**src/rtl/imem_program_loader_if.sv**
```systemverilog
// Byte-stream handshake into the program loader. A byte transfers on a rising
// clk edge where in_valid and in_ready are both high; in_data is held while in_valid waits.
interface imem_program_loader_if;
    logic [7:0] in_data;
    logic       in_valid;
    logic       in_ready;

    modport master (output in_data, output in_valid, input in_ready);
    modport slave  (input in_data, input in_valid, output in_ready);
endinterface

```
**src/rtl/imem_program_loader.sv**
```systemverilog
// Streams big-endian bytes into 32-bit words and writes them sequentially into
// instruction memory, holding the core in reset until the image is complete.
module imem_program_loader #(
    parameter int ADDR_W    = 8,
    parameter bit BOOT_HOLD = 1'b1
) (
    input  logic                 clk,
    input  logic                 reset,
    input  logic                 start,
    input  logic [ADDR_W-1:0]    base_addr,
    input  logic [ADDR_W:0]      num_words,
    imem_program_loader_if.slave in_s,
    output logic                 imem_we,
    output logic [ADDR_W-1:0]    imem_addr,
    output logic [31:0]          imem_wdata,
    output logic                 cpu_reset,
    output logic                 busy,
    output logic                 done,
    output logic [7:0]           checksum,
    output logic [1:0]           dbg_state
);

    typedef enum logic [1:0] {
        S_IDLE  = 2'd0,
        S_RECV  = 2'd1,
        S_WRITE = 2'd2,
        S_DONE  = 2'd3
    } state_t;

    localparam logic [ADDR_W:0] ONE_W = {{ADDR_W{1'b0}}, 1'b1};

    state_t            state;
    state_t            state_nxt;
    logic [ADDR_W-1:0] base_q;
    logic [ADDR_W:0]   num_q;
    logic [ADDR_W:0]   word_cnt;
    logic [ADDR_W:0]   word_cnt_inc;
    logic [1:0]        byte_cnt;
    logic [31:0]       word_q;
    logic              accept;
    logic              start_ok;
    logic              last_byte;

    assign start_ok     = (state == S_IDLE) && start;
    assign accept       = (state == S_RECV) && in_s.in_valid;
    assign last_byte    = accept && (byte_cnt == 2'd3);
    assign word_cnt_inc = word_cnt + ONE_W;
    assign dbg_state    = state;

    always_ff @(posedge clk or posedge reset) begin
        if (reset) begin
            state <= S_IDLE;
        end else begin
            state <= state_nxt;
        end
    end

    always_comb begin
        state_nxt = state;
        case (state)
            S_IDLE: begin
                if (start) begin
                    state_nxt = (num_words == '0) ? S_DONE : S_RECV;
                end
            end
            S_RECV: begin
                if (last_byte) begin
                    state_nxt = S_WRITE;
                end
            end
            S_WRITE: begin
                state_nxt = (word_cnt_inc == num_q) ? S_DONE : S_RECV;
            end
            default: state_nxt = S_IDLE;
        endcase
    end

    always_comb begin
        in_s.in_ready = 1'b0;
        busy          = 1'b0;
        done          = 1'b0;
        imem_we       = 1'b0;
        case (state)
            S_RECV: begin
                in_s.in_ready = 1'b1;
                busy          = 1'b1;
            end
            S_WRITE: begin
                imem_we = 1'b1;
                busy    = 1'b1;
            end
            S_DONE:  done = 1'b1;
            default: ;
        endcase
    end

    always_ff @(posedge clk or posedge reset) begin
        if (reset) begin
            base_q     <= '0;
            num_q      <= '0;
            word_cnt   <= '0;
            byte_cnt   <= '0;
            word_q     <= '0;
            checksum   <= '0;
            imem_addr  <= '0;
            imem_wdata <= '0;
        end else begin
            if (start_ok) begin
                base_q   <= base_addr;
                num_q    <= num_words;
                word_cnt <= '0;
                byte_cnt <= '0;
                word_q   <= '0;
                checksum <= '0;
            end
            if (accept) begin
                word_q   <= {word_q[23:0], in_s.in_data};
                checksum <= checksum ^ in_s.in_data;
                byte_cnt <= byte_cnt + 2'd1;
            end
            // Address and data are captured with the 4th byte so they are stable for the whole WRITE cycle.
            if (last_byte) begin
                imem_addr  <= base_q + word_cnt[ADDR_W-1:0];
                imem_wdata <= {word_q[23:0], in_s.in_data};
            end
            if (state == S_WRITE) begin
                word_cnt <= word_cnt_inc;
            end
        end
    end

    // Core reset drops on the same edge the DONE pulse begins, including zero-length loads.
    always_ff @(posedge clk or posedge reset) begin
        if (reset) begin
            cpu_reset <= BOOT_HOLD;
        end else if (state_nxt == S_DONE && state != S_DONE) begin
            cpu_reset <= 1'b0;
        end else if (start_ok) begin
            cpu_reset <= 1'b1;
        end
    end

endmodule

```
**src/flat_wrapper.sv**
```systemverilog
// flat-port wrapper written by rule: the top's interface ports become plain ports
module imem_program_loader_flat 
#(
    parameter int ADDR_W    = 8,
    parameter bit BOOT_HOLD = 1'b1
)
  (clk, reset, start, base_addr, num_words, imem_we, imem_addr, imem_wdata, cpu_reset, busy, done, checksum, dbg_state, in_s_in_data, in_s_in_valid, in_s_in_ready);
  imem_program_loader_if in_s_i ();
  input  logic clk;
  input  logic reset;
  input  logic start;
  input  logic [ADDR_W-1:0] base_addr;
  input  logic [ADDR_W:0] num_words;
  output logic imem_we;
  output logic [ADDR_W-1:0] imem_addr;
  output logic [31:0] imem_wdata;
  output logic cpu_reset;
  output logic busy;
  output logic done;
  output logic [7:0] checksum;
  output logic [1:0] dbg_state;
  input wire logic [$bits(in_s_i.in_data)-1:0] in_s_in_data;
  input wire logic [$bits(in_s_i.in_valid)-1:0] in_s_in_valid;
  output wire logic [$bits(in_s_i.in_ready)-1:0] in_s_in_ready;
  assign in_s_i.in_data = in_s_in_data;
  assign in_s_i.in_valid = in_s_in_valid;
  assign in_s_in_ready = in_s_i.in_ready;
  imem_program_loader #(.ADDR_W(ADDR_W), .BOOT_HOLD(BOOT_HOLD)) u_core (.clk(clk), .reset(reset), .start(start), .base_addr(base_addr), .num_words(num_words), .in_s(in_s_i), .imem_we(imem_we), .imem_addr(imem_addr), .imem_wdata(imem_wdata), .cpu_reset(cpu_reset), .busy(busy), .done(done), .checksum(checksum), .dbg_state(dbg_state));
endmodule
```
**config.mk**
```make
export PLATFORM = asap7
export DESIGN_NAME = imem_program_loader_flat
export DESIGN_NICKNAME = d
export VERILOG_FILES = /design/src/rtl/imem_program_loader_if.sv /design/src/rtl/imem_program_loader.sv /design/src/flat_wrapper.sv
export SDC_FILE = /design/constraint.sdc
export NUM_CORES = 1
export LEC_CHECK = 0
export ABC_AREA = 1
export BUFFER_PORTS_ARGS = -buffer_cell BUFx2_ASAP7_75t_R
export CAP_MARGIN = 20
export CORE_MARGIN = 1
export CORE_UTILIZATION = 49
export CORNER = TC
export DETAILED_ROUTE_END_ITERATION = 12
export PLACE_DENSITY = 0.72
export RECOVER_POWER = 50
export SLEW_MARGIN = 30
export SYNTH_ARGS = -nofsm -noshare
export SYNTH_HDL_FRONTEND = slang
export SYNTH_SLANG_ARGS = --single-unit
```
**constraint.sdc**
```tcl
# times in ps, capacitances in fF
create_clock -name clk -period 510 [get_ports clk]
set_clock_uncertainty 5 [all_clocks]
set_input_delay 51 -clock clk [delete_from_list [all_inputs] [get_ports clk]]
set_output_delay 51 -clock clk [all_outputs]
set_load 3 [all_outputs]
```
# Word-level counts from Yosys, hierarchy flattened
# Index checks and enable logic that the tools add are counted.
dict set report classes {
  n_addsub 3
  eq_ne 7
  muxes 19
  n_bitwise 1
  n_reduce_logical 10
}
# operator n
set op_table {}
lappend op_table {{$mux 24} 2}
lappend op_table {{$mux 9} 2}
lappend op_table {{$mux 8} 2}
lappend op_table {{$mux 2} 6}
lappend op_table {{$add 9x1->9 const B} 1}
lappend op_table {{$eq 9x9->1} 1}
lappend op_table {{$logic_not 9->1} 1}
lappend op_table {{$add 8x8->8} 1}
lappend op_table {{$eq 2x2->1 const B} 4}
lappend op_table {{$xor 8x8->8} 1}
lappend op_table {{$mux 1} 6}
lappend op_table {{$pmux 2 s3} 1}
lappend op_table {{$reduce_bool 2->1} 3}
lappend op_table {{$logic_and 1x1->1} 4}
lappend op_table {{$add 2x1->2 const B} 1}
lappend op_table {{$eq 2x1->1 const B} 1}
lappend op_table {{$logic_not 2->1} 1}
lappend op_table {{$ne 2x2->1 const B} 1}
lappend op_table {{$reduce_or 2->1} 1}
dict set report word_totals {
  regBits 103
  in_bits 29
  out_inout_bits 55
  wordCells 50
}

# Longest topological paths before layout
# Gate-level depths: netlist of run 1.
dict set report logic_depth {
  depth_word 8
  ltp_mapped 13
  depth_no_buf 12
}

# Least setup slack after synthesis of run 1
# OpenSTA, ideal clock, no wires.
dict set report synth_timing {
  kind {register -> register}
  start {register u_core.word_cnt[0]}
  end {register u_core.imem_addr[7]}
  setup_time_ps 19.1
  arrival_ps 365.7
  required_time_ps 485.9
  path_slack_ps 120.2
  stages_incl_launch_ff 14
  n_path_buf 1
  synth_period_minus_slack_ps 389.8
  path_cell_list {DFFASRHQNx1 > BUFx12f > OR2x4 > OA21x2 > OAI22x1 > FAx1 > INVx1 > FAx1 > INVx1 > FAx1 > FAx1 > XOR2x2 > XOR2x2 > AO21x1}
}
dict set report synth_via {
  elab_chain_len 1
}
# element line
set synth_rtl {}
lappend synth_rtl {{start: declaration} imem_program_loader.sv:36} ;# logic [ADDR_W:0] word_cnt;
lappend synth_rtl {{start signal: assignment} imem_program_loader.sv:127} ;# word_cnt <= word_cnt_inc;
lappend synth_rtl {{$add 8x8->8} imem_program_loader.sv:123} ;# imem_addr <= base_q + word_cnt[ADDR_W-1:0];
lappend synth_rtl {{end signal: assignment} imem_program_loader.sv:123}
lappend synth_rtl {{end: declaration} imem_program_loader.sv:14} ;# output logic [ADDR_W-1:0] imem_addr,
# No other way between the ends.
# A chain may end at the register's enable or synchronous reset.

# Worst setup path in the final report of run 1
dict set report layout_timing {
  start {register u_core.word_cnt[1]}
  end {register u_core.imem_addr[7]}
}
# The elaborated chain is that of the path after synthesis.

==> results_dict.tcl, run 1 <==
set metrics [dict create \
    setup.worst_path.class "flip-flop to flip-flop" \
    power.leakage_nw 51.4 \
    yosysMostFrequentCell "DFFASRHQNx1" \
    min_path_cells 4 \
    gp_congestion 0.544 \
    ys_warn_count 1 \
    r2r_start "u_core.word_cnt[1]" \
    placed_cell_area_um2 84.0 \
    post-route-min-period_ps 416 \
    die_y_um 14.2 \
    track_usage_pct 8.50 \
    vias 4802 \
    cts_root_buffer "BUFx4" \
    start_util_pct 50.5 \
    yosys.area_share.adder_pct 1.41 \
    core_area_um2 144 \
    critical_path_peak_fanout 9 \
    grt_pass1_vias 4725 \
    drcViolationCount 0 \
    max_stage_delay_ps 105 \
    diodes 0 \
    port_buffers 83 \
    clockBufferDepth 2 \
    grt_pass1_wl_um 2190 \
    critPathCaptureType "flip-flop" \
    worst-path-buf-inv 2 \
    die-area_um2 201 \
    postCtsSetupRepairBufs 0 \
    synthToLayoutAreaGrowth_pct 20.8 \
    cts_buffers 9 \
    critPathRequiredTime_ps 555 \
    htreeDepth 3 \
    max-cap-violations 0 \
    grt-ovfl-total 0 \
    yosys-top-cells-count "103 x DFFASRHQNx1, 102 x INVx1, 69 x NOR2x1, 59 x AO21x1, 41 x AO32x1" \
    post_drt_wl_per_cell_um 1.71 \
    cp-startpoint "u_core.word_cnt[1]" \
    die_w_um 14.2 \
    reg2regPathDepth 11 \
    async_reset_ff_share_pct 100 \
    totalWireLength_um 1330 \
    min_to "u_core.num_q[4]" \
    cts.sinks 103 \
    fmax_ghz 2.40 \
    slew_viol_final 49 \
    r2r_slack_ps 94 \
    violations "slew limit" \
    synth_comb_area_leader "compound AO/OA/AOI/OAI gates" \
    power.density_nw_per_um2 11600 \
    fp-row-count 44 \
    netlist_instances 480 \
    fin_nets 715 \
    ant_nets 0 \
    finalInstanceArea_um2 87.6 \
    hp-start "num_words[4]" \
    ys_seq_elements 103 \
    clkTransAtPathRegs_ps 31 \
    peakVddDrop_v 0.00255 \
    crit_family "flip-flops" \
    synth_xor_area_share_pct 4.94 \
    grt_max_degree 57 \
    synth_compound_area_share_pct 16.4 \
    yosysTopAreaCell "DFFASRHQNx1" \
    hp-class "input pin to flip-flop" \
    cpMostUsedCell "FAx1" \
    slowest_stage "DFFASRHQNx1" \
    status "finished, violations left" \
    netlist_area_um2 72.5 \
    r2r_end "u_core.imem_addr[7]" \
    cts_tree "done" \
    rsz0062_at_grt "false" \
    synth_ff_type "DFFASRHQNx1" \
    post-route-period-util_pct 81.5 \
    yosys.area_share.simple_pct 13.9 \
    tightest_slew_ps 411 \
    hpwl_um 949 \
    slew_headroom_pct -28.5 \
    drive_above_1_share_pct 23.5 \
    setup-violations-final 0 \
    ys_top_cells_by_area "DFFASRHQNx1 54%, NOR2x1 8.3%, AO21x1 7.1%" \
    finalPower_mw 1.02 \
    synth.yosys.seq_area_share_pct 53.8 \
    crit_chain "AO22x1, OAI22x1, FAx1, INVx1, FAx1, INVx1, FAx1, FAx1, XOR2x2, XOR2x2, AO21x1" \
    synth_top_area_share_pct 53.8 \
    synth.distinct_cells 33 \
    io_pins 84 \
    first_pass_iters 4 \
    cts_resized 0 \
    cp-start-kind "flip-flop" \
    viasPerCell 6.20 \
    worstPathArrival_ps 461 \
    hold_viol_final 0 \
    clk_latency_ps 67 \
    drt_iter0_markers 139 \
    tns_ps 0 \
    syn_area_per_cell_um2 0.151 \
]
==> per-stage QoR <==
stage / utilization, % / setup WS, ps / hold WS, ps / instances
6_report: 61.0 / 94.2 / 8.47 / 774
5_1_grt: 61.0 / 82.3 / 4.04 / 774
4_1_cts: 61.0 / 94.1 / 0.159 / 772
3_5_place_dp: 58.5 / 101 / 63.0 / 734
3_3_place_gp: 58.5 / 106 / 62.8 / 734
2_1_floorplan: - / 61.3 / 53.9 / 582
==> layout by cell type, fill, tap and decap left out, types with 2 or more instances in the layout <==
| cell | instances |
|---|---|
| XOR2x2 | 8 |
| NOR2x2 | 4 |
| BUFx4 | 9 |
| INVx1 | 102 |
| DFFASRHQNx1 | 103 |
| BUFx2 | 108 |
| AO21x1 | 59 |
| XNOR2x2 | 10 |
| NOR2x1 | 69 |
| XOR2x1 | 2 |
| TIEHIx1 | 103 |
| INVx2 | 2 |
| AO32x1 | 41 |
| OAI21x1 | 7 |
| XNOR2x1 | 2 |
| AND3x1 | 4 |
| OA21x2 | 3 |
| BUFx3 | 5 |
| NAND3x2 | 2 |
| NAND3x1 | 4 |
| INVx6 | 2 |
| AOI21x1 | 5 |
| NOR3x1 | 2 |
| INVx5 | 2 |
| NAND2x1 | 13 |
| FAx1 | 5 |
| INVx3 | 2 |
==> layout make-up <==
type                       count  area, µm²
tap                           88       2.57
clock buffer                  10       1.09
fill                         754       56.1
timing repair buffer         113       8.31
inverter                     105       4.65
multi-input combinational    246       26.6
tie                          103       4.51
sequential                   103       39.0
clock inverter                 6      0.860
==> worst reg2reg max path, delay by kind of cell (launching register included) <==
| kind | cells | stage delay, ps |
|---|---|---|
| XOR/XNOR | 2 | 66 |
| flip-flops | 1 | 105 |
| buffers and inverters | 2 | 37 |
| AO/OA/AOI/OAI | 3 | 85 |
| adder cells (fa/ha/maj) | 4 | 100 |
==> cell families after synthesis <==
group           after synthesis
flops                       103
fa+ha+maj                     5
other cells                   1
compound gates              117
simple gates                102
xor+xnor                     22
buf+inv                     130
==> layer usage <==
metal | up-vias | routed length [µm] | global-route usage (%)
M1 | 1811 | - | -
M2 | 2627 | 460 | 18.3
M3 | 305 | 695 | 17.9
M4 | 59 | 121 | 2.56
M5 | 0 | 48 | 2.88
M6 | 0 | 0 | 0
M7 | - | 0 | 0
==> registers in the layout, summed over array words and instances (netlist names) <==
signal	flops
u_core.imem_wdata	32
u_core.word_q	24
u_core.num_q	9
u_core.word_cnt	9
u_core.base_q	8
u_core.checksum	8
u_core.imem_addr	8
u_core.byte_cnt	2
u_core.dbg_state	2
u_core.cpu_reset	1
==> what timing repair did <==
item	in CTS	in global routing
endpoints found under the setup margin	0	0
endpoints found under the hold margin	25	4
hold buffers	22	2
==> worst max path at each step <==
stage	to	slack, ps	depth (start not counted)
3_3_place_gp	u_core.imem_addr[7]	106	11
2_1_floorplan	u_core.cpu_reset	61	1
3_5_place_dp	u_core.imem_addr[7]	101	11
5_1_grt	u_core.imem_addr[7]	82	11
4_1_cts	u_core.imem_addr[7]	94	11
6_report	u_core.imem_addr[7]	94	11
==> power by group <==
part / switching, mW / internal, mW / leakage, nW
logic: 0.246 / 0.205 / 32.4
clock network: 0.0854 / 0.0466 / 2.13
registers: 0.0732 / 0.361 / 16.9
total: 0.405 / 0.613 / 51.4
Note: power is estimated with default switching activity, not from simulation.
==> run 2: changes to the inputs <==
ABC_AREA = 0   (was 1)
PLACE_DENSITY = 0.74   (was 0.72)
clock period = 360 ps   (was 510 ps; I/O delays follow)
==> results_dict.tcl, run 2 <==
set metrics [dict create \
    status "finished, violations left" \
    violations "slew limit, setup timing" \
    core_area_um2 144 \
    max-cap-violations 0 \
    clk_latency_ps 67 \
    p_comb_share_pct 47.2 \
    power.density_nw_per_um2 17500 \
    r2r_start "u_core.base_q[0]" \
    cts_tree "done" \
    mostFrequentLayoutCell "BUFx2" \
    r2r_end "u_core.imem_addr[7]" \
    setup.worst_path.class "flip-flop to flip-flop" \
    cp-start-kind "flip-flop" \
    port_buffers 83 \
    r2r_slack_ps -63 \
    post-route-period-util_pct 117 \
    clkTransAtPathRegs_ps 31 \
    yosys-top-cells-count "103 x DFFASRHQNx1, 82 x INVx1, 41 x OA21x2, 39 x AO21x1, 33 x AND3x1" \
    cts.sinks 103 \
    top_register "u_core.imem_wdata" \
    seqPwrFrac_pct 41.6 \
    peakVddDrop_v 0.00419 \
    synthToLayoutAreaGrowth_pct 23.5 \
    fmax_ghz 2.36 \
    rsz0062_at_grt "true" \
    slew_viol_final 44 \
    fin_util_pct 62.6 \
    setup_slack_ps -62.8 \
    post_drt_wl_per_cell_um 1.81 \
    start_util_pct 50.7 \
    tightest_slew_ps 360 \
    slew_headroom_pct -12.6 \
    totalWireLength_um 1450 \
    die-area_um2 202 \
    reg2regPathDepth 14 \
    io_pins 84 \
    critical_path_peak_fanout 2 \
    ys_top_cells_by_area "DFFASRHQNx1 53%, OA21x2 5.7%, INVx1 4.9%" \
    ant_nets 0 \
    cts_root_buffer "BUFx4" \
    layout_common_cells "128 x BUFx2, 103 x DFFASRHQNx1, 103 x TIEHIx1" \
    yosysTopAreaCell "DFFASRHQNx1" \
    p_sw_mw 0.611 \
    fp-row-count 44 \
    ys_seq_elements 103 \
    grt-ovfl-total 0 \
    nFillCells 752 \
    synth_top_area_share_pct 53.4 \
    p_sw_share_pct 38.8 \
    critPathCaptureType "flip-flop" \
    yosysMostFrequentCell "DFFASRHQNx1" \
    synth_ff_type "DFFASRHQNx1" \
    viasPerCell 6.46 \
    track_usage_pct 9.27 \
    worstPathArrival_ps 467 \
    synth.yosys.seq_area_share_pct 53.4 \
    cts_buffers 9 \
    hp-class "input pin to flip-flop" \
    drcViolationCount 0 \
    largest_register_ffs 32 \
    grt_pass1_vias 4806 \
    diodes 0 \
    pre_cts_ws_ps -64.3 \
    die_w_um 14.2 \
    p_clk_share_pct 11.2 \
    p_int_mw 0.966 \
    netlist_area_um2 73.1 \
    critPathRequiredTime_ps 404 \
    setup-violations-final 1 \
    min_path_cells 3 \
    htreeDepth 3 \
    syn_area_per_cell_um2 0.153 \
    async_reset_ff_share_pct 100 \
    first_pass_iters 3 \
    min_to "u_core.word_q[6]" \
    synth.distinct_cells 30 \
    die_y_um 14.2 \
    fin_nets 741 \
    power.leakage_nw 58.7 \
    largestRegisters "u_core.imem_wdata: 32 flops, u_core.word_q: 24 flops" \
    clockBufferDepth 2 \
    hp-start "in_s_in_data[6]" \
    netlist_instances 479 \
    hold_viol_final 0 \
    ys_warn_count 1 \
    post-route-min-period_ps 423 \
    drive_above_1_share_pct 35.6 \
    cp-startpoint "u_core.base_q[0]" \
    drt_iter0_markers 105 \
    grt_max_degree 52 \
    gp_congestion 0.550 \
    grt_pass1_wl_um 2360 \
    hpwl_um 1050 \
    vias 5163 \
]
## run 2: logic make-up (layout without fill, tap and decap cells)
kind of cell | count (synthesis) | count (layout) | share of synthesized area, %
and+or+nand+nor | 95 | 95 | 11.7
adders and majority gates | 7 | 7 | 1.75
AOI/OAI and AO/OA | 139 | 139 | 20.6
xor gates and xnor gates | 19 | 19 | 4.19
other | 1 | 103 | 0.0598
DFF | 103 | 103 | 53.4
buffers and inverters | 115 | 245 | 8.33
## run 2: per-stage QoR
| step | cell area, µm² | std cells | hold slack [ps] | TNS [ps] | power, mW |
|---|---|---|---|---|---|
| final | 90.3 | 799 | 4.92 | -62.8 | 1.58 |
| after global routing | 90.3 | 799 | 0.726 | -92.1 | 1.64 |
| after CTS | 90.1 | 796 | 0.341 | -71.0 | 1.58 |
| after detailed placement | 85.7 | 741 | 51.8 | -64.3 | 1.40 |
| after global placement | 85.7 | 741 | 51.9 | -55.6 | 1.39 |
| after floorplan | 77.7 | 581 | 38.9 | -103 | 1.24 |
## run 2: repair_timing
item	4_1_cts	5_1_grt
setup buffers	0	1
pin swaps	8	4
endpoints found under the setup margin	3	3
hold buffers	40	2
resized for setup	1	1
endpoints found under the hold margin	76	2
## run 2: per-layer routing
layer	up-vias	wire [µm]	global-route usage, %
M1	1910	-	-
M2	2868	508	20.7
M3	324	743	18.9
M4	61	143	2.55
M5	0	52	3.24
M6	0	0	0
M7	-	0	0
## run 2: worst max-delay path by stage
stage,endpoint,slack (ps),cells past startpoint
after floorplan,u_core.imem_addr[7],-83,16
after global placement,u_core.imem_addr[7],-56,14
after detailed placement,u_core.imem_addr[7],-64,14
after CTS,u_core.imem_addr[7],-67,14
after global routing,u_core.imem_addr[7],-78,14
final,u_core.imem_addr[7],-63,14
## run 2: critical path, cell delays in order, from the launching register on
cell and delay (ps):
DFFASRHQNx1 65, OR2x2 29, MAJx2 26, MAJx2 27
INVx2 11, FAx1 17, INVx1 18, FAx1 20
INVx1 19, FAx1 26, FAx1 31, XNOR2x2 42
XNOR2x2 28, AND3x1 24, AO21x1 16
## run 2: final cells by class
type	instances	area (µm²)	area share [%]
Clock buffer	11	1.20	1.32
Clock inverter	4	0.365	0.404
Inverter	84	3.72	4.12
Multi-Input combinational cell	260	28.0	31.0
Sequential cell	103	39.0	43.2
Tap cell	88	2.57	2.84
Tie cell	103	4.51	4.99
Timing Repair Buffer	146	10.9	12.1
## run 2: power groups by stage
stage / logic [mW] / clock network (mW) / registers, mW
2_1_floorplan: 0.591 / 0 / 0.649
3_3_place_gp: 0.729 / 0 / 0.664
3_5_place_dp: 0.737 / 0 / 0.667
4_1_cts: 0.747 / 0.179 / 0.656
5_1_grt: 0.781 / 0.190 / 0.666
6_report: 0.745 / 0.177 / 0.656
